This run uses the IHP SG13G2 PDK with a modified .lib file. The gates' delay, capacitance and power values were changed, so the results differ from those of the original IHP SG13G2. The other PDK files (.lef, .gds, wire RC) are unchanged.

===== src/rtl/decode_stage.sv =====
// -----------------------------------------------------------------------------
// decode_stage
//   Instruction decode stage of a small 16-register pipeline.
//   It holds the register file, selects operands (with optional same-cycle
//   write-back forwarding), detects load-use hazards against the instruction
//   in EX, and registers everything into the ID/EX pipeline register.
//
//   Parameters
//     DATA_W     register / operand width (16..64)
//     WB_BYPASS  1 = forward same-cycle write-back data to the read ports
//
//   Ports
//     clk, rst                         clock, async active-high reset
//     in_valid, in_instr               fetched instruction {op,rd,rs,rt}
//     flush                            discard the instruction in decode
//     ex_mem_read, ex_dst              load in EX and its destination
//     wb_we, wb_dst, wb_data           register-file write port
//     stall                            fetch must hold PC / in_instr
//     out_valid                        ID/EX holds a real instruction
//     out_opcode, out_dst              registered opcode / destination
//     out_src1, out_src2               registered operand data
//     out_we, out_mem_read,
//     out_mem_write, out_hlt           registered control
//     halted                           FSM state (1 = HALTED)
//
//   Flow control: an instruction presented with in_valid=1 is consumed on a
//   rising edge only when stall=0; while stall=1 fetch keeps in_instr
//   unchanged and the ID/EX register receives a bubble. flush overrides a
//   hazard stall and turns the current instruction into a bubble.
//
//   The FSM is one bit wide, so its state is exported directly on halted.
// -----------------------------------------------------------------------------
module decode_stage #(
  parameter int DATA_W    = 16,
  parameter int WB_BYPASS = 1
) (
  input  logic              clk,
  input  logic              rst,
  input  logic              in_valid,
  input  logic [15:0]       in_instr,
  input  logic              flush,
  input  logic              ex_mem_read,
  input  logic [3:0]        ex_dst,
  input  logic              wb_we,
  input  logic [3:0]        wb_dst,
  input  logic [DATA_W-1:0] wb_data,
  output logic              stall,
  output logic              out_valid,
  output logic [3:0]        out_opcode,
  output logic [3:0]        out_dst,
  output logic [DATA_W-1:0] out_src1,
  output logic [DATA_W-1:0] out_src2,
  output logic              out_we,
  output logic              out_mem_read,
  output logic              out_mem_write,
  output logic              out_hlt,
  output logic              halted
);

  localparam logic ST_RUN    = 1'b0;
  localparam logic ST_HALTED = 1'b1;

  localparam logic [3:0] OP_LW  = 4'h8;
  localparam logic [3:0] OP_SW  = 4'h9;
  localparam logic [3:0] OP_LLB = 4'hA;
  localparam logic [3:0] OP_LHB = 4'hB;
  localparam logic [3:0] OP_BR  = 4'hD;
  localparam logic [3:0] OP_PCS = 4'hE;
  localparam logic [3:0] OP_HLT = 4'hF;

  // ---------------------------------------------------------------------------
  // State
  // ---------------------------------------------------------------------------
  logic [DATA_W-1:0] regs_q [16];
  logic              state_q, state_d;

  logic              out_valid_q, out_we_q, out_mem_read_q, out_mem_write_q, out_hlt_q;
  logic [3:0]        out_opcode_q, out_dst_q;
  logic [DATA_W-1:0] out_src1_q, out_src2_q;

  // ---------------------------------------------------------------------------
  // Field extraction and source selection
  // ---------------------------------------------------------------------------
  logic [3:0] opcode, f_rd, f_rs, f_rt;
  logic [3:0] idx1, idx2;
  logic       use1, use2;
  logic       writes_rf;

  assign opcode = in_instr[15:12];
  assign f_rd   = in_instr[11:8];
  assign f_rs   = in_instr[7:4];
  assign f_rt   = in_instr[3:0];

  always_comb begin
    idx1 = 4'd0;
    idx2 = 4'd0;
    use1 = 1'b0;
    use2 = 1'b0;
    if (opcode[3] == 1'b0) begin
      // ALU group 0000-0111
      idx1 = f_rs; use1 = 1'b1;
      idx2 = f_rt; use2 = 1'b1;
    end else begin
      case (opcode)
        OP_LW:  begin idx1 = f_rs; use1 = 1'b1; end
        // Store data register sits in the rd field.
        OP_SW:  begin idx1 = f_rs; use1 = 1'b1; idx2 = f_rd; use2 = 1'b1; end
        // LLB/LHB modify half of rd, so rd's old value is an operand.
        OP_LLB, OP_LHB: begin idx1 = f_rd; use1 = 1'b1; end
        OP_BR:  begin idx1 = f_rs; use1 = 1'b1; end
        default: ;
      endcase
    end
  end

  assign writes_rf = (opcode <= OP_LW) || (opcode == OP_LLB) ||
                     (opcode == OP_LHB) || (opcode == OP_PCS);

  // ---------------------------------------------------------------------------
  // Register read ports. Unused sources read as zero.
  // ---------------------------------------------------------------------------
  logic [DATA_W-1:0] src1_data, src2_data;

  always_comb begin
    src1_data = '0;
    if (use1 && idx1 != 4'd0) begin
      if (WB_BYPASS != 0 && wb_we && wb_dst == idx1) src1_data = wb_data;
      else                                           src1_data = regs_q[idx1];
    end
  end

  always_comb begin
    src2_data = '0;
    if (use2 && idx2 != 4'd0) begin
      if (WB_BYPASS != 0 && wb_we && wb_dst == idx2) src2_data = wb_data;
      else                                           src2_data = regs_q[idx2];
    end
  end

  // ---------------------------------------------------------------------------
  // Hazard, issue and FSM
  // ---------------------------------------------------------------------------
  logic hazard, is_halted, issue;

  assign hazard = in_valid && ex_mem_read && (ex_dst != 4'd0) &&
                  ((use1 && idx1 == ex_dst) || (use2 && idx2 == ex_dst));

  assign is_halted = (state_q == ST_HALTED);

  // Only a valid, unflushed, hazard-free instruction in RUN reaches ID/EX.
  assign issue = !is_halted && in_valid && !flush && !hazard;

  // Gated with rst so fetch is never held while the pipeline is in reset.
  assign stall = !rst && (is_halted || (hazard && !flush));

  always_comb begin
    state_d = state_q;
    if (state_q == ST_RUN && issue && opcode == OP_HLT) state_d = ST_HALTED;
  end

  // ---------------------------------------------------------------------------
  // Register file: writes land in every state, stalled or not. R0 is never
  // written so it always reads zero.
  // ---------------------------------------------------------------------------
  always_ff @(posedge clk or posedge rst) begin
    if (rst) begin
      for (int i = 0; i < 16; i++) regs_q[i] <= '0;
    end else if (wb_we && wb_dst != 4'd0) begin
      regs_q[wb_dst] <= wb_data;
    end
  end

  // ---------------------------------------------------------------------------
  // ID/EX register. Data fields load unconditionally; on a bubble they are
  // don't-care and only valid/control are forced low.
  // ---------------------------------------------------------------------------
  always_ff @(posedge clk or posedge rst) begin
    if (rst) begin
      state_q         <= ST_RUN;
      out_valid_q     <= 1'b0;
      out_we_q        <= 1'b0;
      out_mem_read_q  <= 1'b0;
      out_mem_write_q <= 1'b0;
      out_hlt_q       <= 1'b0;
      out_opcode_q    <= 4'd0;
      out_dst_q       <= 4'd0;
      out_src1_q      <= '0;
      out_src2_q      <= '0;
    end else begin
      state_q         <= state_d;
      out_valid_q     <= issue;
      out_we_q        <= issue && writes_rf;
      out_mem_read_q  <= issue && (opcode == OP_LW);
      out_mem_write_q <= issue && (opcode == OP_SW);
      out_hlt_q       <= issue && (opcode == OP_HLT);
      out_opcode_q    <= opcode;
      out_dst_q       <= f_rd;
      out_src1_q      <= src1_data;
      out_src2_q      <= src2_data;
    end
  end

  assign out_valid     = out_valid_q;
  assign out_we        = out_we_q;
  assign out_mem_read  = out_mem_read_q;
  assign out_mem_write = out_mem_write_q;
  assign out_hlt       = out_hlt_q;
  assign out_opcode    = out_opcode_q;
  assign out_dst       = out_dst_q;
  assign out_src1      = out_src1_q;
  assign out_src2      = out_src2_q;
  assign halted        = is_halted;

endmodule

===== config.mk =====
export PLATFORM = ihp-sg13g2
export DESIGN_NAME = decode_stage
export DESIGN_NICKNAME = d
export VERILOG_FILES = /design/src/rtl/decode_stage.sv
export SDC_FILE = /design/constraint.sdc
export NUM_CORES = 1
export LEC_CHECK = 0
export BUFFER_PORTS_ARGS = -buffer_cell sg13g2_buf_2
export CORE_MARGIN = 25
export CORE_UTILIZATION = 45
export CTS_BUF_LIST = sg13g2_buf_16
export DETAILED_ROUTE_END_ITERATION = 6
export LIB_FILES = /design/modified/sg13g2_stdcell_typ_1p20V_25C.lib
export PLACE_DENSITY = 0.7
export SLEW_MARGIN = 25
export SYNTH_ARGS = -nofsm -noshare
export SYNTH_HDL_FRONTEND = slang
export SYNTH_SLANG_ARGS = --single-unit

===== constraint.sdc =====
create_clock -name clk -period 6.4 [get_ports clk]
set_input_delay 0.32 -clock clk [delete_from_list [all_inputs] [get_ports clk]]
set_output_delay 0.32 -clock clk [all_outputs]
set_load 0.05 [all_outputs]

===== ihp-sg13g2_excerpts/config.mk =====
# Excerpt of ihp-sg13g2/config.mk
# A value set with ?= is a default, which the design's own settings replace.
export DONT_USE_CELLS += \
sg13g2_lgcp_1 \
sg13g2_sighold \
sg13g2_slgcp_1 \
sg13g2_dfrbp_2
export IO_PLACER_V ?= Metal2
export IO_PLACER_H ?= Metal3
export MIN_ROUTING_LAYER    ?= Metal2
export MAX_ROUTING_LAYER    ?= Metal5

===== ihp-sg13g2_excerpts/tech.lef =====
# Excerpt of ihp-sg13g2/lef/sg13g2_tech.lef
LAYER Metal1
  TYPE ROUTING ;
  DIRECTION HORIZONTAL ;
  PITCH 0.42 ;
  WIDTH 0.16 ;
END Metal1
LAYER Metal2
  TYPE ROUTING ;
  DIRECTION VERTICAL ;
  PITCH 0.48 ;
  WIDTH 0.20 ;
END Metal2
LAYER Metal3
  TYPE ROUTING ;
  DIRECTION HORIZONTAL ;
  PITCH 0.42 ;
  WIDTH 0.20 ;
END Metal3
LAYER Metal4
  TYPE ROUTING ;
  DIRECTION VERTICAL ;
  PITCH 0.48 ;
  WIDTH 0.20 ;
END Metal4
LAYER Metal5
  TYPE ROUTING ;
  DIRECTION HORIZONTAL ;
  PITCH 0.42 ;
  WIDTH 0.20 ;
END Metal5
# Excerpt of ihp-sg13g2/lef/sg13g2_stdcell.lef
SITE CoreSite
  CLASS CORE ;
  SIZE 0.48 BY 3.78 ;
END CoreSite

===== ihp-sg13g2_excerpts/setRC.tcl =====
# Excerpt of ihp-sg13g2/setRC.tcl
# kohm/um and pF/um, for estimates until the routed wires are extracted.
set_layer_rc -layer Metal2 -resistance 2.53519E-03 -capacitance 1.69121E-04
set_layer_rc -layer Metal3 -resistance 1.54329E-03 -capacitance 1.82832E-04
set_layer_rc -layer Metal4 -resistance 6.31424E-04 -capacitance 1.66454E-04
set_layer_rc -layer Metal5 -resistance 6.84051E-04 -capacitance 8.57431E-05
set_wire_rc -signal -resistance 2.07259E-03 -capacitance 1.73072E-04
set_wire_rc -clock -resistance 2.48603E-03 -capacitance 1.44812E-04

===== ihp-sg13g2_excerpts/modified/cells.lib =====
/* modified .lib (not the original values) */
/* Excerpt of the modified library that the flow read. Cells: for some kinds of gate, the type with
   the most instances after synthesis of run 1. Some cells of the worst setup path after layout of
   run 1 are included. Delay tables are given for some arcs of that path, cut to the rows and
   columns near its slews and loads. Of an arc's conditions, only those that set its delay on the
   path are kept. The other tables are samples, cut to their first index points. Other cells,
   attributes and tables are omitted. */
/* /design/modified/sg13g2_stdcell_typ_1p20V_25C.lib (modified) */
library (sg13g2_stdcell_typ_1p20V_25C) {
  delay_model : table_lookup;
  capacitive_load_unit (1,pf);
  leakage_power_unit : "1pW";
  time_unit : "1ns";
  voltage_unit : "1V";
  input_threshold_pct_fall : 50;
  input_threshold_pct_rise : 50;
  nom_voltage : 1.2;
  output_threshold_pct_fall : 50;
  output_threshold_pct_rise : 50;
  slew_lower_threshold_pct_fall : 20;
  slew_lower_threshold_pct_rise : 20;
  slew_upper_threshold_pct_fall : 80;
  slew_upper_threshold_pct_rise : 80;
  power_lut_template (POWER_7x7ds1) {
    variable_1 : input_transition_time;
    variable_2 : total_output_net_capacitance;
  }
  lu_table_template (TIMING_DELAY_7x7ds1) {
    variable_1 : input_net_transition;
    variable_2 : total_output_net_capacitance;
  }
  power_lut_template (passive_POWER_7x1ds1) {
    variable_1 : input_transition_time;
  }
  cell (sg13g2_a221oi_1) {
    area : 14.5152;
    pin (Y) {
      direction : "output";
      function : "!((A1*A2)+(B1*B2)+C1)";
      max_capacitance : 0.3;
      timing () {
        related_pin : "A2";
        timing_sense : negative_unate;
        timing_type : combinational;
        when : "(A1 * B1 * !B2 * !C1)";
        cell_rise (TIMING_DELAY_7x7ds1) {
          index_1 ("0.0186, 0.0966, 0.174");
          index_2 ("0.001, 0.0234, 0.039");
          values ( \
            "0.0699864, 0.187785, 0.26875", \
            "0.0878439, 0.206384, 0.287472", \
            "0.0999755, 0.220201, 0.301418" \
          );
        }
      }
    }
    pin (A1) {
      direction : "input";
      capacitance : 0.00341153;
    }
    pin (A2) {
      direction : "input";
      capacitance : 0.00345284;
    }
    pin (B1) {
      direction : "input";
      capacitance : 0.00336321;
    }
    pin (B2) {
      direction : "input";
      capacitance : 0.00347368;
    }
    pin (C1) {
      direction : "input";
      capacitance : 0.00328429;
    }
  }
  cell (sg13g2_a22oi_1) {
    area : 10.8486;
    cell_leakage_power : 77.7644;
    pin (Y) {
      direction : "output";
      function : "!((A1*A2)+(B1*B2))";
      max_capacitance : 0.3;
      internal_power () {
        related_pin : "B2";
        rise_power (POWER_7x7ds1) {
          index_1 ("0.0186, 0.0966");
          index_2 ("0.001, 0.0234, 0.039");
          values ( \
            "0.00481702, 0.00527188, 0.00524992", \
            "0.00432408, 0.00485096, 0.00496343" \
          );
        }
      }
    }
    pin (A1) {
      direction : "input";
      capacitance : 0.00356915;
    }
    pin (A2) {
      direction : "input";
      capacitance : 0.00356004;
    }
    pin (B1) {
      direction : "input";
      capacitance : 0.00349355;
    }
    pin (B2) {
      direction : "input";
      capacitance : 0.0034677;
    }
  }
  cell (sg13g2_and2_1) {
    area : 9.072;
    pin (X) {
      direction : "output";
      function : "(A*B)";
      max_capacitance : 0.3;
      timing () {
        related_pin : "A";
        timing_sense : positive_unate;
        timing_type : combinational;
        cell_fall (TIMING_DELAY_7x7ds1) {
          index_1 ("0.0186, 0.0966, 0.174");
          index_2 ("0.0234, 0.039");
          values ( \
            "0.0842235, 0.110417", \
            "0.110437, 0.136736", \
            "0.127325, 0.153779" \
          );
        }
      }
    }
    pin (A) {
      direction : "input";
      capacitance : 0.00256799;
    }
    pin (B) {
      direction : "input";
      capacitance : 0.00256148;
    }
  }
  cell (sg13g2_and4_1) {
    area : 14.5152;
    cell_leakage_power : 83.5499;
    pin (X) {
      direction : "output";
      function : "(A*B*C*D)";
      max_capacitance : 0.3;
    }
    pin (A) {
      direction : "input";
      capacitance : 0.00239347;
    }
    pin (B) {
      direction : "input";
      capacitance : 0.00252075;
    }
    pin (C) {
      direction : "input";
      capacitance : 0.0025161;
    }
    pin (D) {
      direction : "input";
      capacitance : 0.00252414;
    }
  }
  cell (sg13g2_buf_1) {
    area : 7.2576;
    pin (X) {
      direction : "output";
      function : "A";
      max_capacitance : 0.3;
      timing () {
        related_pin : "A";
        timing_sense : positive_unate;
        timing_type : combinational;
        cell_rise (TIMING_DELAY_7x7ds1) {
          index_1 ("0.0186, 0.0966, 0.174, 0.3294, 0.6408");
          index_2 ("0.001, 0.0234, 0.039, 0.0648, 0.108");
          values ( \
            "0.0318086, 0.0738016, 0.10169, 0.147724, 0.22462", \
            "0.0531036, 0.0955059, 0.12344, 0.169402, 0.246415", \
            "0.0664243, 0.109299, 0.13718, 0.183219, 0.260129", \
            "0.0850611, 0.129731, 0.157559, 0.20339, 0.280211", \
            "0.110116, 0.159365, 0.186955, 0.232728, 0.309263" \
          );
        }
      }
    }
    pin (A) {
      direction : "input";
      capacitance : 0.00201442;
    }
  }
  cell (sg13g2_buf_2) {
    area : 9.072;
    cell_leakage_power : 108.927;
    pin (X) {
      direction : "output";
      function : "A";
      max_capacitance : 0.6;
      timing () {
        related_pin : "A";
        timing_sense : positive_unate;
        timing_type : combinational;
        cell_fall (TIMING_DELAY_7x7ds1) {
          index_1 ("0.0186, 0.0966, 0.174");
          index_2 ("0.001, 0.0468");
          values ( \
            "0.0390705, 0.0784435", \
            "0.0622904, 0.102495", \
            "0.0775565, 0.11898" \
          );
        }
      }
    }
    pin (A) {
      direction : "input";
      capacitance : 0.00233114;
    }
  }
  cell (sg13g2_dfrbpq_1) {
    area : 48.9888;
    cell_leakage_power : 280.784;
    pin (Q) {
      direction : "output";
      function : "IQ";
      max_capacitance : 0.3;
      timing () {
        related_pin : "CLK";
        timing_sense : non_unate;
        timing_type : rising_edge;
        cell_rise (TIMING_DELAY_7x7ds1) {
          index_1 ("0.0186, 0.0966");
          index_2 ("0.001, 0.0234");
          values ( \
            "0.126613, 0.17946", \
            "0.157045, 0.210359" \
          );
        }
      }
    }
    pin (CLK) {
      direction : "input";
      capacitance : 0.00268659;
      internal_power () {
        rise_power (passive_POWER_7x1ds1) {
          index_1 ("0.0186, 0.0966");
          values ( \
            "0.0187796, 0.0181228" \
          );
        }
      }
    }
    pin (D) {
      direction : "input";
      capacitance : 0.00137703;
    }
    pin (RESET_B) {
      direction : "input";
      capacitance : 0.00493406;
    }
    ff (IQ,IQN) {
      clear : "RESET_B'";
      clocked_on : "CLK";
      next_state : "D";
    }
  }
  cell (sg13g2_inv_1) {
    area : 5.4432;
    cell_leakage_power : 37.1719;
    pin (Y) {
      direction : "output";
      function : "!(A)";
      max_capacitance : 0.3;
      timing () {
        related_pin : "A";
        timing_sense : negative_unate;
        timing_type : combinational;
        cell_rise (TIMING_DELAY_7x7ds1) {
          index_1 ("0.0186, 0.0966, 0.174");
          index_2 ("0.001, 0.0234, 0.039");
          values ( \
            "0.0180969, 0.0747093, 0.112761", \
            "0.0350534, 0.112094, 0.151661", \
            "0.0435242, 0.141706, 0.185889" \
          );
        }
      }
    }
    pin (A) {
      direction : "input";
      capacitance : 0.0031542;
    }
  }
  cell (sg13g2_mux2_1) {
    area : 18.144;
    cell_leakage_power : 179.827;
    pin (X) {
      direction : "output";
      function : "(!S*A0)+(S*A1)";
      max_capacitance : 0.3;
      timing () {
        related_pin : "S";
        timing_sense : negative_unate;
        timing_type : combinational;
        when : "(A0 * !A1)";
        cell_fall (TIMING_DELAY_7x7ds1) {
          index_1 ("0.0966, 0.174");
          index_2 ("0.001, 0.0234");
          values ( \
            "0.135874, 0.188018", \
            "0.15268, 0.204731" \
          );
        }
      }
      internal_power () {
        related_pin : "S";
        rise_power (POWER_7x7ds1) {
          index_1 ("0.0186, 0.0966, 0.174");
          index_2 ("0.001, 0.0234, 0.039");
          values ( \
            "0.0172459, 0.017969, 0.0180213", \
            "0.0170723, 0.0177588, 0.0178697", \
            "0.017013, 0.017565, 0.017682" \
          );
        }
      }
    }
    pin (A0) {
      direction : "input";
      capacitance : 0.00291958;
    }
    pin (A1) {
      direction : "input";
      capacitance : 0.00302884;
    }
    pin (S) {
      direction : "input";
      capacitance : 0.00530283;
    }
  }
  cell (sg13g2_nand2_1) {
    area : 7.2576;
    cell_leakage_power : 34.1232;
    pin (Y) {
      direction : "output";
      function : "!(A*B)";
      max_capacitance : 0.3;
    }
    pin (A) {
      direction : "input";
      capacitance : 0.00352083;
    }
    pin (B) {
      direction : "input";
      capacitance : 0.00363331;
    }
  }
  cell (sg13g2_nand4_1) {
    area : 10.8864;
    pin (Y) {
      direction : "output";
      function : "!(A*B*C*D)";
      max_capacitance : 0.3;
      timing () {
        related_pin : "B";
        timing_sense : negative_unate;
        timing_type : combinational;
        cell_fall (TIMING_DELAY_7x7ds1) {
          index_1 ("0.0186, 0.0966");
          index_2 ("0.001, 0.0234");
          values ( \
            "0.0462951, 0.161979", \
            "0.0631179, 0.182796" \
          );
        }
      }
    }
    pin (A) {
      direction : "input";
      capacitance : 0.00350266;
    }
    pin (B) {
      direction : "input";
      capacitance : 0.00367261;
    }
    pin (C) {
      direction : "input";
      capacitance : 0.00369547;
    }
    pin (D) {
      direction : "input";
      capacitance : 0.00365919;
    }
  }
  cell (sg13g2_nor2_1) {
    area : 7.2576;
    cell_leakage_power : 71.3142;
    pin (Y) {
      direction : "output";
      function : "!(A+B)";
      max_capacitance : 0.3;
    }
    pin (A) {
      direction : "input";
      capacitance : 0.00243254;
    }
    pin (B) {
      direction : "input";
      capacitance : 0.00233525;
    }
  }
  cell (sg13g2_nor4_1) {
    area : 10.8864;
    pin (Y) {
      direction : "output";
      function : "!(A+B+C+D)";
      max_capacitance : 0.3;
      timing () {
        related_pin : "D";
        timing_sense : negative_unate;
        timing_type : combinational;
        cell_rise (TIMING_DELAY_7x7ds1) {
          index_1 ("0.0186, 0.0966, 0.174");
          index_2 ("0.001, 0.0234");
          values ( \
            "0.048472, 0.231665", \
            "0.0651035, 0.248989", \
            "0.0780212, 0.267418" \
          );
        }
      }
    }
    pin (A) {
      direction : "input";
      capacitance : 0.0023894;
    }
    pin (B) {
      direction : "input";
      capacitance : 0.0024024;
    }
    pin (C) {
      direction : "input";
      capacitance : 0.00237786;
    }
    pin (D) {
      direction : "input";
      capacitance : 0.00226607;
    }
  }
  cell (sg13g2_o21ai_1) {
    area : 9.072;
    cell_leakage_power : 62.0536;
    pin (Y) {
      direction : "output";
      function : "!((A1+A2)*B1)";
      max_capacitance : 0.3;
      timing () {
        related_pin : "A1";
        timing_sense : negative_unate;
        timing_type : combinational;
        cell_rise (TIMING_DELAY_7x7ds1) {
          index_1 ("0.0186, 0.0966");
          index_2 ("0.001, 0.0234");
          values ( \
            "0.0528048, 0.176665", \
            "0.0753252, 0.202265" \
          );
        }
      }
    }
    pin (A1) {
      direction : "input";
      capacitance : 0.00357384;
    }
    pin (A2) {
      direction : "input";
      capacitance : 0.00354104;
    }
    pin (B1) {
      direction : "input";
      capacitance : 0.00340221;
    }
  }
  cell (sg13g2_or4_1) {
    area : 14.5152;
    cell_leakage_power : 86.8763;
    pin (X) {
      direction : "output";
      function : "(A+B+C+D)";
      max_capacitance : 0.3;
      timing () {
        related_pin : "A";
        timing_sense : positive_unate;
        timing_type : combinational;
        cell_rise (TIMING_DELAY_7x7ds1) {
          index_1 ("0.0186, 0.0966");
          index_2 ("0.001, 0.0234");
          values ( \
            "0.0439075, 0.0891742", \
            "0.0719095, 0.117077" \
          );
        }
      }
    }
    pin (A) {
      direction : "input";
      capacitance : 0.00243258;
    }
    pin (B) {
      direction : "input";
      capacitance : 0.00234732;
    }
    pin (C) {
      direction : "input";
      capacitance : 0.00231653;
    }
    pin (D) {
      direction : "input";
      capacitance : 0.00223935;
    }
  }
  cell (sg13g2_xnor2_1) {
    area : 14.5152;
    cell_leakage_power : 114.913;
    pin (Y) {
      direction : "output";
      function : "!(A^B)";
      max_capacitance : 0.3;
      timing () {
        related_pin : "A";
        timing_sense : non_unate;
        timing_type : combinational;
        cell_rise (TIMING_DELAY_7x7ds1) {
          index_1 ("0.0186, 0.0966, 0.174");
          index_2 ("0.001, 0.0234, 0.039");
          values ( \
            "0.0489565, 0.167773, 0.248712", \
            "0.073744, 0.196725, 0.277991", \
            "0.0891425, 0.22173, 0.303699" \
          );
        }
      }
    }
    pin (A) {
      direction : "input";
      capacitance : 0.00528448;
    }
    pin (B) {
      direction : "input";
      capacitance : 0.00478301;
    }
  }
}

(results with the modified .lib)
Word level (Yosys, flattened, before mapping)

Cells that the tools add are included.

$lt $le $gt $ge: 5
Eq/ne operators: 11
Multiplexer cells: 21
Bitwise operators: 4
Reductions and logical operators: 38

Operators by type and width:

| cell               | number |
|---|---|
| $bwmux 256         | 1 |
| $mux 16            | 9 |
| $bmux 16 s4        | 2 |
| $demux 16 s4       | 1 |
| $eq 4x4->1 const B | 7 |
| $logic_and 1x1->1  | 22 |
| $eq 4x4->1         | 4 |
| $reduce_bool 4->1  | 4 |
| $ge 5x5->1 const B | 3 |
| $not 4->5          | 3 |
| $mux 4             | 3 |
| $pmux 4 s2         | 1 |
| $logic_or 1x1->1   | 5 |
| $lt 5x1->1 const B | 1 |
| $reduce_or 5->1    | 1 |
| $le 4x4->1 const B | 1 |
| $logic_not 1->1    | 4 |
| $mux 1             | 4 |
| $reduce_or 3->1    | 1 |
| $reduce_or 2->1    | 1 |
| $not 1->1          | 1 |

Bits in registers: 302
Input bits: 46
Output and inout port bits: 47
Word-level logic and storage cells: 105

Logic depth before layout (Yosys ltp)

Gate-level depths: netlist of run 1.

Depth in word-level cells: 12
Depth in mapped cells: 13
Mapped depth without buffers: 7

Worst setup path before layout of run 1

OpenSTA, ideal clock, no wires.

Path type: input port to output port
From: input port in_instr[15]
To: output port stall
Arrival time: 1.022 ns
Data required time: 6.080 ns
Slack: 5.058 ns
Stages: 11
Path buffers: 4
Path through: buf_16 -> and2_1 -> buf_4 -> a221oi_1 -> buf_4 -> buf_16 -> xnor2_1 -> nor3_1 -> nand3_1 -> o21ai_1 -> a21o_1

Longest elaborated chain between the ends: 11

Ends and longest elaborated chain:

| item                                                                | line | text |
|---|---|---|
| from (decl)                                                         | 40   | `input logic [15:0] in_instr,` |
| $eq 4x4->1                                                          | 104  | `case (opcode)` |
| $reduce_or 3->1 (no line) / $reduce_or 2->1 (equally long branches) | --   |  |
| $pmux 4 s2                                                          | 104  |  |
| $mux 4                                                              | 99   | `if (opcode[3] == 1'b0) begin` |
| $eq 4x4->1                                                          | 146  | `((use1 && idx1 == ex_dst) \|\| (use2 && idx2 == ex_dst));` |
| $logic_and 1x1->1                                                   | 146  |  |
| $logic_or 1x1->1 (*)                                                | 146  |  |
| $logic_and 1x1->1 (*)                                               | 145  | `assign hazard = in_valid && ex_mem_read && (ex_dst != 4'd0) &&` |
| $logic_and 1x1->1 (*)                                               | 154  | `assign stall = !rst && (is_halted \|\| (hazard && !flush));` |
| $logic_or 1x1->1 (*)                                                | 154  |  |
| $logic_and 1x1->1 (*)                                               | 154  |  |
| to (decl)                                                           | 47   | `output logic stall,` |

Every way passes the cells marked *; elsewhere a longest branch is shown, timed or not.

Final worst setup path of run 1

From: input port in_instr[15]
To: register out_src1_q[6] (netlist: out_src1[6])

Longest elaborated chain between the ends: 10

Ends and longest elaborated chain:

| item                                                                | line | text |
|---|---|---|
| $eq 4x4->1                                                          | 104  |  |
| $reduce_or 3->1 (no line) / $reduce_or 2->1 (equally long branches) | --   |  |
| $pmux 4 s2                                                          | 104  |  |
| $mux 4                                                              | 99   |  |
| $not 4->5 (implied by the code)                                     | 128  | `else src1_data = regs_q[idx1];` |
| $bmux 16 s4                                                         | 128  |  |
| $mux 16 (implied by the code) (2 in a row)                          | 128  |  |
| $mux 16                                                             | 127  | `if (WB_BYPASS != 0 && wb_we && wb_dst == idx1) src1_data = wb_data;` |
| $mux 16 (*)                                                         | 126  | `if (use1 && idx1 != 4'd0) begin` |
| net src1_data[6]                                                    | 122  | `logic [DATA_W-1:0] src1_data, src2_data;` |
| to (signal assigned)                                                | 198  | `out_src1_q <= src1_data;` |
| to (decl)                                                           | 79   | `logic [DATA_W-1:0] out_src1_q, out_src2_q;` |

The timed path passes the listed nets; every way through them passes the cells marked *. The select of a mux whose other input is x is not followed.
A chain may end at the register's enable or synchronous reset.

Use of the excerpt's cells after synthesis of run 1

Instances and area:

| cell type        | number | area (um^2) |
|---|---|---|
| mux2_1           | 429    | 7783.8 |
| dfrbpq_1         | 286    | 14010.8 |
| nand2_1          | 72     | 522.5 |
| a22oi_1          | 67     | 726.9 |
| buf_2            | 65     | 589.7 |
| buf_1            | 52     | 377.4 |
| nor2_1           | 37     | 268.5 |
| nand4_1          | 22     | 239.5 |
| nor4_1           | 21     | 228.6 |
| o21ai_1          | 19     | 172.4 |
| and4_1           | 17     | 246.8 |
| xnor2_1          | 10     | 145.2 |
| and2_1           | 10     | 90.7 |
| inv_1            | 5      | 27.2 |
| a221oi_1         | 4      | 58.1 |
| or4_1            | 1      | 14.5 |
| other types (20) | 294    | 3441.9 |
| total            | 1411   | 28944.4 |

Cell delays on the worst setup path of the routed design of run 1

Loads are pin plus wire capacitance. Wire resistance can move a delay away from a plain table lookup.

Path type: input port to flip-flop
Input arrival: 0.3200 ns

Arc by arc:

| cell type | timing arc | edge in and out | wire delay to the input (ns) | input transition (ns) | fanout | output load (pF) | arc delay (ns) | arrival at the output (ns) |
|---|---|---|---|---|---|---|---|---|
| buf_2     | A to X     | fall to fall    | 0.0000                       | 0.0001                | 7      | 0.0281           | 0.0563         | 0.3764 |
| and2_1    | A to X     | fall to fall    | 0.0007                       | 0.0350                | 7      | 0.0329           | 0.1054         | 0.4825 |
| a221oi_1  | A2 to Y    | fall to rise    | 0.0002                       | 0.0809                | 5      | 0.0357           | 0.2659         | 0.7486 |
| buf_1     | A to X     | rise to rise    | 0.0004                       | 0.2911                | 8      | 0.0535           | 0.1776         | 0.9266 |
| buf_1     | A to X     | rise to rise    | 0.0017                       | 0.1429                | 4      | 0.0202           | 0.0975         | 1.0258 |
| buf_1     | A to X     | rise to rise    | 0.0001                       | 0.0581                | 7      | 0.0408           | 0.1153         | 1.1412 |
| buf_1     | A to X     | rise to rise    | 0.0014                       | 0.1098                | 8      | 0.0510           | 0.1464         | 1.2889 |
| buf_1     | A to X     | rise to rise    | 0.0006                       | 0.1358                | 7      | 0.0337           | 0.1206         | 1.4102 |
| buf_1     | A to X     | rise to rise    | 0.0005                       | 0.0918                | 5      | 0.0373           | 0.1188         | 1.5294 |
| mux2_1    | S to X     | rise to fall    | 0.0005                       | 0.1008                | 1      | 0.0056           | 0.1474         | 1.6773 |
| a22oi_1   | B1 to Y    | fall to rise    | 0.0000                       | 0.0329                | 1      | 0.0075           | 0.0597         | 1.7371 |
| nand4_1   | B to Y     | rise to fall    | 0.0001                       | 0.0633                | 1      | 0.0033           | 0.0680         | 1.8052 |
| nor4_1    | D to Y     | fall to rise    | 0.0000                       | 0.0504                | 1      | 0.0044           | 0.0827         | 1.8879 |
| nor3_1    | B to Y     | rise to fall    | 0.0000                       | 0.0913                | 1      | 0.0037           | 0.0419         | 1.9298 |

Arrival time: 1.9298 ns
Data required time: 6.4594 ns
Slack: 4.5296 ns

(results with the modified .lib)
==> results of run 1 <==
[final cells by class]
| type | instances | area, um2 |
|---|---|---|
| clock buffers | 49 | 2220 |
| inverters | 6 | 34.5 |
| multi-input cells | 953 | 13000 |
| flip-flops and latches | 286 | 14000 |
| fillers | 3413 | 31500 |
| clock inverters | 1 | 7.26 |
| repair buffers | 294 | 2300 |
[kinds of logic (layout without fill, tap and decap cells)]
| logic type | count (synthesis) | count (layout) | share of synthesized area (%) |
|---|---|---|---|
| AO/OA/AOI/OAI | 174 | 174 | 6.38 |
| XOR/XNOR | 13 | 13 | 0.652 |
| buffers and inverters | 172 | 350 | 6.72 |
| flip-flops | 286 | 286 | 48.4 |
| multiplexers | 431 | 431 | 27.2 |
| AND/OR/NAND/NOR | 335 | 335 | 10.7 |
[flip-flops by register name, summed over array words and instances, names as in the netlist]
| name | cells |
|---|---|
| out_dst | 4 |
| out_hlt | 1 |
| out_mem_read | 1 |
| out_src2 | 16 |
| out_opcode | 4 |
| halted | 1 |
| out_valid | 1 |
| out_we | 1 |
| out_src1 | 16 |
| regs_q | 240 |
| out_mem_write | 1 |
[per-layer routing]
| metal | share of wire, % | vias to the layer above | track usage, % |
|---|---|---|---|
| Metal1 | - | 5635 | - |
| Metal2 | 47 | 5914 | 22.2 |
| Metal3 | 46 | 557 | 15.9 |
| Metal4 | 6.1 | 33 | 0.664 |
| Metal5 | 0.51 | - | 0.107 |
[path summary, 6_finish.rpt]
kind | to | slack, ns | cells after the start
hold / removal | out_dst[3]$_DFF_PP0_ | 0.23 | 1
max in group asynchronous | regs_q[135]$_DFFE_PP0P_ | 4.72 | 12
hold reg to reg | halted$_DFFE_PP0P_ | 0.25 | 1
setup / recovery | out_src1[6]$_DFF_PP0_ | 4.53 | 14
min in group asynchronous | out_mem_write$_DFF_PP0_ | 0.37 | 2
setup reg to reg | out_src1[3]$_DFF_PP0_ | 5.68 | 5
[layout by cell type (no fill, tap or decap), types with 6 or more instances in the layout]
master,netlist,layout
a22oi_1,67,67
buf_2,65,92
nand2_1,72,72
buf_16,4,49
xnor2_1,10,10
mux2_1,429,429
a21oi_1,49,49
and4_1,17,17
nand3b_1,6,6
nor3_1,24,24
nand4_1,22,22
nand2b_1,52,52
nor2_1,37,37
a21o_1,35,35
and2_1,10,10
nand3_1,43,43
buf_1,52,202
nor2b_1,16,16
dfrbpq_1,286,286
nor4_1,21,21
o21ai_1,19,19
[metrics by stage]
stage | hold WS (ns) | utilization [%] | setup WS [ns]
2_1_floorplan | 0.245 | - | 1.92
3_3_place_gp | 0.245 | 46.5 | 4.51
3_5_place_dp | 0.246 | 46.5 | 4.42
4_1_cts | 0.196 | 50.0 | 4.60
5_1_grt | 0.192 | 50.0 | 4.46
6_report | 0.228 | 50.0 | 4.53
[power by group]
| part | switching [uW] | internal [uW] | total [uW] |
|---|---|---|---|
| logic | 442 | 835 | 1280 |
| registers | 214 | 5000 | 5210 |
| clock network | 530 | 2210 | 2740 |
[worst max-delay path: stages]
cell	delay (ns)
buf_2	0.06
and2_1	0.11
a221oi_1	0.27
buf_1	0.18
buf_1	0.10
buf_1	0.12
buf_1	0.15
buf_1	0.12
buf_1	0.12
mux2_1	0.15
a22oi_1	0.06
nand4_1	0.07
nor4_1	0.08
nor3_1	0.04
==> summary.txt, run 1 <==
Worst hold path
  • HP Class: in -> reg
  • Hold Startpoint: in_instr[11]

Synthesis
  • Library cells used by synthesis: 36
  • Top_reg_cell synth: dfrbpq_1
  • #FFs+latches synth: 286
  • Synthesized area per cell: 20.5 um2
  • Mapped Area: about 0.029 mm2
  • Top post-synthesis cells by area: dfrbpq_1, mux2_1, a22oi_1
  • Synthesized netlist cell count: 1411
  • Syn nets: 1457
  • Yosys top cell by area: dfrbpq_1
  • Synth warnings: 1
  • Post-synth top cells: mux2_1, dfrbpq_1, nand2_1, a22oi_1, buf_2
  • Sequential-to-total area share from yosys stat: slightly below 50%
  • Share of the synthesized area in the top cell type: 48.4%
  • Count leader, synth: mux2_1

Layout
  • Area delta synth->final: 9.05%
  • Layout Cells excl Fill: 1589
  • ANT cells: 0
  • Share of cells above drive strength 1: 9.50%
  • Post-layout net count: about 1600
  • Post-layout instance area: 0.0316 mm2

STA
  • TNS Setup: 0 ns
  • # setup viols final: 0
  • Minimum clock period: ~1.9 ns
  • Worst slew pin tran: ~0.66 ns
  • Relative slew slack: 73.6%
  • Max-fanout violation count: 0
  • Clock Skews: 0.00393 ns
  • Slew Limit Fails: 0
  • Maximum clock rate: 535 MHz
  • Fin. Hold Viols: 0
  • Final period utilization: between 20 and 30%
  • RSZ-0062 raised after global routing: false

Worst setup path
  • CP Launch Type: input pin
  • R2r startpoint: regs_q[19]$_DFFE_PP0P_
  • CP required: between 6 and 7 ns
  • Worst setup path category: in -> reg
  • Crit Path Max Fanout: 8
  • Critical Path AT: 1.93 ns
  • CP startpoint: in_instr[15]
  • Crit. End Element: flop

CTS
  • Clock buffer count from CTS: 45
  • Setup bufs post-CTS: 0
  • Cts repair resizes: 0
  • Skew-Pair Late Insertion Delay: 0.16 ns
  • Htree depth: 3
  • # clock sinks: 286
  • CTS Hold Bufs: 0
  • Clock slew at reported path FFs: approximately 0.020 ns
  • CTS tree: done
  • Root Driver: buf_16
  • Longest Clk Path Bufs: 3

Floorplanning
  • I/O pins: 93
  • Tap Count: 0
  • Initial core utilization: 45.9%
  • Cell Rows: 66
  • Total die area: about 0.092 mm2
  • DIE HEIGHT: 304 um
  • Die Width: between 300 and 400 um
  • Placeable Area: around 0.063 mm2

GRT
  • Largest net degree at the start of global routing: 9
  • Vias in the first global route: 12500
  • Initial antenna violation count: 1
  • Total GRT Usage: about a tenth
  • First-pass GRT wire length: roughly 100000 um
  • Gr ovfl total: 0

Detailed routing
  • Vias: 12100
  • Final wirelength: 69100 um
  • Vias per cell: between 7 and 8
  • DRT Metal2 WL: approximately 33000 um
  • 1st-iter DRT viols: 792
  • Routed len/inst: 43.5 um
  • DRC errors left: 0
  • DRT antenna net count: 0
  • Initial DRT Pass Iterations: 5
  • Metal4 wire length: about 4200 um
  • Metal3 wire length: 31700 um

Power
  • Static leakage: between 1.5 and 2 uW
  • Pwr Density: 292 mW/mm2
  • Total power: between 9000 and 10000 uW
  • Maximum VDD drop: between 5000 and 6000 uV

Placement
  • Placed instance area: 0.0293 mm2
  • GP Congestion: 0.537
  • Buffers on Ports: about 90
  • Post-detail-place hpwl: 52300 um
  • Placed Cells: 1539

Flow run
  • Max Cap Viol: 0

Run status
  • Status: complete, no violations
No activity file was read; power rests on OpenSTA's default activity.
==> run 2, diff against run 1 <==
- ABC_AREA: unset -> 1
- PLACE_DENSITY: 0.7 -> 0.72
- clock period: 6.4 -> 1.6 ns (I/O delays scaled with it)
(results with the modified .lib)
==> summary.txt, run 2 <==
Detailed routing
  • Final wirelength: 73100 um (+5.8%)
  • 1st-iter DRT viols: 1239 (+56%)
  • DR top layer: Metal5
  • Initial DRT Pass Iterations: 5 (unchanged)
  • DRC errors left: 0 (unchanged)
  • DRT Metal2 WL: 37200 um (+14%)
  • DRT antenna net count: 0 (unchanged)
  • Vias: 15900 (+31%)
  • Routed len/inst: 30.5 um (-30%)
  • Metal4 wire length: 5010 um (+19%)
  • Metal3 wire length: 30800 um (-3.0%)
  • Vias per cell: 6.64 (-13%)

Synthesis
  • Synth warnings: 1 (unchanged)
  • Library cells used by synthesis: 30 (-17%)
  • #FFs+latches synth: 286 (unchanged)
  • Count leader, synth: nor2_1
  • Top_reg_cell synth: dfrbpq_1
  • Yosys top cell by area: dfrbpq_1
  • Post-synth top cells: nor2_1, a21oi_1, dfrbpq_1, nand2_1, inv_1
  • Sequential-to-total area share from yosys stat: 45.8% (-2.6 points)
  • Synthesized area per cell: 14.2 um2 (-31%)
  • Share of the synthesized area in the top cell type: 45.8% (-2.6 points)
  • Mapped Area: 0.0306 mm2 (+5.8%)
  • Syn nets: 2209 (+52%)
  • Synthesized netlist cell count: 2163 (+53%)
  • Top post-synthesis cells by area: dfrbpq_1, a21oi_1, nor2_1

Power
  • Internal Dissipation: 29900 uW (+270%)
  • Maximum VDD drop: 17100 uV (+230%)
  • Switching Power: 4900 uW (+310%)
  • Seq pwr share: 56.8% (+0.4 points)
  • Pwr Density: 1040 mW/mm2 (+260%)
  • Net Sw Frac: 14.0% (+1.2 points)
  • Total power: 34800 uW (+280%)
  • Comb power frac: 11.7% (-2.1 points)
  • Clock power share: 31.4% (+1.7 points)
  • Static leakage: 1.68 uW (+3.3%)

Worst setup path
  • Worst r2r path cells: 8 (+3)
  • CP peak stage delay: 0.23 ns (-0.04 ns)
  • Critical Path AT: 1.41 ns (-0.52 ns)
  • Crit Path Max Fanout: 8 (unchanged)
  • Crit. End Element: output port
  • Worst path slowest cell: dlygate4sd3_1
  • Worst setup path category: in -> out
  • Cell Chain, Critical Path: dlygate4sd3_1 -> buf_2 -> inv_4 -> nor2_2 -> inv_2 -> nor2_2 -> nand2_2 -> nand2_2 -> inv_2 -> buf_1 -> buf_1 -> nor2_1 -> nor2_1 -> nand3_1 -> a21oi_1 -> a21oi_1 -> nor2_1 -> buf_2
  • CP required: 1.52 ns (-4.94 ns)
  • CP Launch Type: input pin
  • Most used cell, CP: nor2_1

Layout
  • Layout Cells excl Fill: 2399 (+51%)
  • ANT cells: 0 (unchanged)
  • Commonest cells after routing, fill and taps aside: nor2_1, a21oi_1, dfrbpq_1
  • Share of cells above drive strength 1: 11.5% (+2.0 points)
  • Commonest non-fill, non-tap cell in the layout: nor2_1
  • FILL cells: 3918 (+15%)
  • Top reg by flops: regs_q
  • Post-layout net count: 2442 (+50%)
  • Number of flip-flops in the largest register: 240 (unchanged)
  • Area delta synth->final: 9.03% (about the same)

STA
  • Final period utilization: a little over 90%
  • Slew Limit Fails: 0 (unchanged)
  • Fin. Hold Viols: 0 (unchanged)
  • Final setup margin: 0.106 ns (-4.42 ns)
  • TNS Setup: 0 ns (unchanged)
  • Worst slew pin tran: 0.338 ns (-0.324 ns)
  • Minimum clock period: 1.49 ns
  • # setup viols final: 0 (unchanged)
  • Clock Skews: 0.00320 ns (-0.000728 ns)
  • Maximum clock rate: 669 MHz
  • Max-fanout violation count: 0 (unchanged)
  • Hold_ws: 0.0354 ns (-0.193 ns)
  • Relative slew slack: 86.5% (+13 points)
  • RSZ-0062 raised after global routing: false

Run status
  • Status: complete, no violations

Placement
  • Post-detail-place hpwl: 58700 um (+12%)
  • GP Congestion: 0.541 (+0.61%)
  • Placed Cells: 2342 (+52%)
  • Buffers on Ports: 92 (unchanged)
  • Placement Setup Slack: 0.329 ns (-4.09 ns)

CTS
  • Longest Clk Path Bufs: 3 (unchanged)
  • Setup bufs post-CTS: 0 (unchanged)
  • Skew-Pair Late Insertion Delay: 0.16 ns (about the same)
  • Root Driver: buf_16
  • Clock slew at reported path FFs: 0.01 ns (about the same)
  • CTS tree: done
  • # clock sinks: 286 (unchanged)
  • Clock buffer count from CTS: 45 (unchanged)
  • Htree depth: 3 (unchanged)

GRT
  • Gr ovfl total: 0 (unchanged)
  • Total GRT Usage: 9.68% (+0.13 points)
  • First-pass GRT wire length: 111000 um (+9.7%)
  • Vias in the first global route: 15300 (+23%)
  • Initial antenna violation count: 0 (-1)
  • Largest net degree at the start of global routing: 9 (unchanged)

Floorplanning
  • I/O pins: 93 (unchanged)
  • Total die area: 0.0966 mm2 (+4.8%)
  • Die Width: 311 um (+2.4%)
  • Placeable Area: 0.0669 mm2 (+6.0%)
  • DIE HEIGHT: 311 um (+2.4%)
  • Tap Count: 0 (unchanged)
  • Initial core utilization: 45.8% (-0.077 points)
  • Cell Rows: 68 (+3.0%)

Worst hold path
  • HP Class: in -> reg
  • Worst Hold Depth: 1 (unchanged)

Flow run
  • Max Cap Viol: 0 (unchanged)
## run 2: cell types whose count changed after synthesis, sizes merged, moves of 19 or more
cell	previous run	this run
inv	6	171
nand2	74	270
a21o	35	16
a21oi	49	382
mux2	429	0
nand4	22	0
nor2b	20	84
o21ai	19	96
nor4	22	1
nor3	24	87
nor2	37	432
buf	166	185
## run 2: path summary, 6_finish.rpt
kind	slack, ns	startpoint	endpoint
worst max register to register	0.93	regs_q[23]$_DFFE_PP0P_	out_src2[7]$_DFF_PP0_
worst min-delay path	0.04	in_instr[15]	out_opcode[3]$_DFF_PP0_
worst max-delay path	0.11	in_instr[12]	stall
worst min register to register	0.23	regs_q[174]$_DFFE_PP0P_	regs_q[174]$_DFFE_PP0P_
min in group asynchronous	0.11	rst	regs_q[96]$_DFFE_PP0P_
max in group asynchronous	0.99	rst	out_src2[5]$_DFF_PP0_
## run 2: layout make-up
class                      instances  area (um2)  area share (%)
clock inverter                     1        7.26          0.0217
multi-input combinational       1521       13200            39.4
sequential                       286       14000            42.0
clock buffer                      49        2220            6.66
timing repair buffer             371        2960            8.87
inverter                         171        1020            3.05
## run 2: timing repair
| action | CTS | global route |
|---|---|---|
| hold buffers | 7 | 0 |
| hold endpoints to repair | 7 | 0 |
| gates resized for setup | 0 | 0 |
## run 2: cell families after synthesis
group | count (synthesis) | synth area share, %
buf+inv | 356 | 11.3
flops | 286 | 45.8
simple gates | 969 | 26.0
xor+xnor | 7 | 0.332
compound gates | 545 | 16.7
## run 2: metrics by stage
stage,area [um2],utilization (%)
final,33400,49.9
after global routing,33400,49.9
after CTS,33400,49.9
after detailed placement,31000,46.4
after global placement,31000,46.4
after floorplan,30600,-
## run 2: power groups by stage
stage                     sequential [uW]  combinational [uW]  clock, uW
final                               19800                4090      11000
after global placement              19800                3910          0
after CTS                           19800                4060      11000
after floorplan                     19900                2990          0
after detailed placement            19900                4020          0
after global routing                19900                4440      11200
## run 2: worst max-delay path, delay by kind of cell
kind,cells,cell delay (ns)
buffers and inverters,8,0.82
and+or+nand+nor,8,0.39
AOI/OAI and AO/OA,2,0.10
## run 2: layer usage
metal | vias up | GRT usage (%)
Metal3 | 717 | 14.6
Metal1 | 7693 | -
Metal5 | - | 0
Metal2 | 7512 | 24.6
Metal4 | 12 | 0.619
==> run 3, diff against run 2 <==
- PLACE_DENSITY: 0.72 -> 0.76
(results with the modified .lib)
==> summary.txt, run 3 (same netlist as run 2, synthesis figures left out) <==
Run status
  • Status: complete, no violations

Power
  • Static leakage: 1.69 uW (+0.69%)
  • Maximum VDD drop: 20700 uV (+22%)
  • Pwr Density: 1040 mW/mm2 (about the same)

STA
  • Relative slew slack: 85.4% (-1.1 points)
  • Hold_ws: 0.0382 ns (+0.00278 ns)
  • TNS Setup: 0 ns (unchanged)
  • Final setup margin: 0.230 ns (+0.124 ns)
  • Fin. Hold Viols: 0 (unchanged)
  • Clock Skews: 0.00210 ns (-0.00110 ns)
  • Slew Limit Fails: 0 (unchanged)
  • Maximum clock rate: 730 MHz (+9.0%)
  • Final period utilization: 85.6% (-7.7 points)
  • Worst slew pin tran: 0.367 ns (+0.0284 ns)
  • RSZ-0062 raised after global routing: false
  • Minimum clock period: 1.37 ns (-0.124 ns)
  • Max-fanout violation count: 0 (unchanged)
  • # setup viols final: 0 (unchanged)

Worst setup path
  • CP required: 1.66 ns (+0.14 ns)
  • Crit Path Max Fanout: 8 (unchanged)
  • Critical Path AT: 1.43 ns (+0.02 ns)
  • R2r startpoint: regs_q[18]$_DFFE_PP0P_
  • Cell Chain, Critical Path: dlygate4sd3_1 -> buf_2 -> inv_1 -> a21oi_2 -> a21oi_2 -> nor2_1 -> buf_1 -> buf_1 -> buf_1 -> nor2_1 -> nor3_1 -> nor3_1 -> nor2b_1 -> nor2_2 -> nand2_2 -> nor2_1 -> nor2b_2
  • CP peak stage delay: 0.22 ns (about the same)
  • CP startpoint: in_instr[13]
  • Worst path slowest cell: dlygate4sd3_1
  • Worst setup path category: in -> reg
  • Reg2Reg Setup Slack: 0.94 ns (about the same)
  • CP Launch Type: input pin
  • Crit. End Element: flop

CTS
  • Longest Clk Path Bufs: 3 (unchanged)
  • Setup bufs post-CTS: 0 (unchanged)
  • Clock slew at reported path FFs: 0.02 ns (about the same)
  • Skew-Pair Late Insertion Delay: 0.15 ns (about the same)
  • CTS tree: done
  • Clock buffer count from CTS: 45 (unchanged)
  • Root Driver: buf_16
  • # clock sinks: 286 (unchanged)
  • Htree depth: 3 (unchanged)

GRT
  • Total GRT Usage: 9.81% (+0.13 points)
  • First-pass GRT wire length: 113000 um (+2.0%)
  • Initial antenna violation count: 0 (unchanged)
  • Gr ovfl total: 0 (unchanged)
  • Largest net degree at the start of global routing: 9 (unchanged)
  • Vias in the first global route: 15600 (+2.0%)

Layout
  • Commonest cells after routing, fill and taps aside: nor2_1, a21oi_1, dfrbpq_1
  • Area delta synth->final: 9.14% (about the same)
  • Commonest non-fill, non-tap cell in the layout: nor2_1
  • Number of flip-flops in the largest register: 240 (unchanged)
  • Top reg by flops: regs_q
  • ANT cells: 0 (unchanged)
  • Post-layout net count: 2449 (+0.29%)
  • Share of cells above drive strength 1: 11.3% (-0.20 points)

Floorplanning
  • I/O pins: 93 (unchanged)
  • Total die area: 0.0966 mm2 (unchanged)
  • Die Width: 311 um (unchanged)
  • Tap Count: 0 (unchanged)
  • DIE HEIGHT: 311 um (unchanged)
  • Initial core utilization: 45.8% (unchanged)
  • Cell Rows: 68 (unchanged)
  • Placeable Area: 0.0669 mm2 (unchanged)

Placement
  • Buffers on Ports: 92 (unchanged)
  • Post-detail-place hpwl: 59100 um (+0.68%)
  • GP Congestion: 0.539 (-0.30%)
  • Placement Setup Slack: 0.340 ns (+0.0113 ns)

Detailed routing
  • Routed len/inst: 30.7 um (+0.78%)
  • Final wirelength: 73900 um (+1.1%)
  • Vias: 16100 (+0.79%)
  • DRC errors left: 0 (unchanged)
  • Initial DRT Pass Iterations: 5 (unchanged)
  • Vias per cell: 6.67 (+0.50%)
  • DRT antenna net count: 0 (unchanged)
  • 1st-iter DRT viols: 1250 (+0.89%)

Worst hold path
  • Hold Startpoint: in_instr[15]
  • HP Class: in -> reg

Flow run
  • Max Cap Viol: 0 (unchanged)
[run 3: layer usage]
layer	share of wire, %	GRT usage, %	wire (um)
Metal2	49	24.9	36400
Metal3	41	14.5	30600
Metal4	8.9	1.04	6590
Metal5	0.30	0	222
[run 3: power by group]
group          switching (uW)  total (uW)  internal, uW
Clock                    2110       11000          8850
Sequential                548       19800         19200
Combinational            2260        4110          1850
Total                    4910       34900         29900
[run 3: worst paths after layout]
path	cells past startpoint	to
max in group asynchronous	6	out_src1[9]$_DFF_PP0_
worst min register to register	2	regs_q[48]$_DFFE_PP0P_
min in group asynchronous	2	regs_q[102]$_DFFE_PP0P_
worst max register to register	8	out_src2[2]$_DFF_PP0_
worst max-delay path	17	out_src1[5]$_DFF_PP0_
worst min-delay path	1	out_opcode[3]$_DFF_PP0_
[run 3: what timing repair did]
action | 4_1_cts | 5_1_grt
hold buffers | 7 | 0
resized for setup | 0 | 0
hold endpoints to repair | 7 | 0
[run 3: layout make-up]
type | count | area [um2]
clock buffers | 49 | 2220
fillers | 3843 | 33500
multi-input cells | 1521 | 13200
inverters | 171 | 1020
clock inverters | 1 | 7.26
repair buffers | 378 | 2990
flip-flops and latches | 286 | 14000
[run 3: through the flow]
step | util, % | power [uW] | cell area, um2 | instances
after global placement | 46.5 | 23700 | 31100 | 2349
after floorplan | - | 22900 | 30600 | 2163
after CTS | 50.0 | 34800 | 33400 | 2406
after global routing | 50.0 | 35600 | 33400 | 2406
after detailed placement | 46.5 | 23900 | 31100 | 2349
final | 50.0 | 34900 | 33400 | 2406
[run 3: critical path, delay by kind of cell]
family	cells	cell delay [ns]
AO/OA/AOI/OAI	2	0.14
buffers and inverters	6	0.71
AND/OR/NAND/NOR	9	0.51
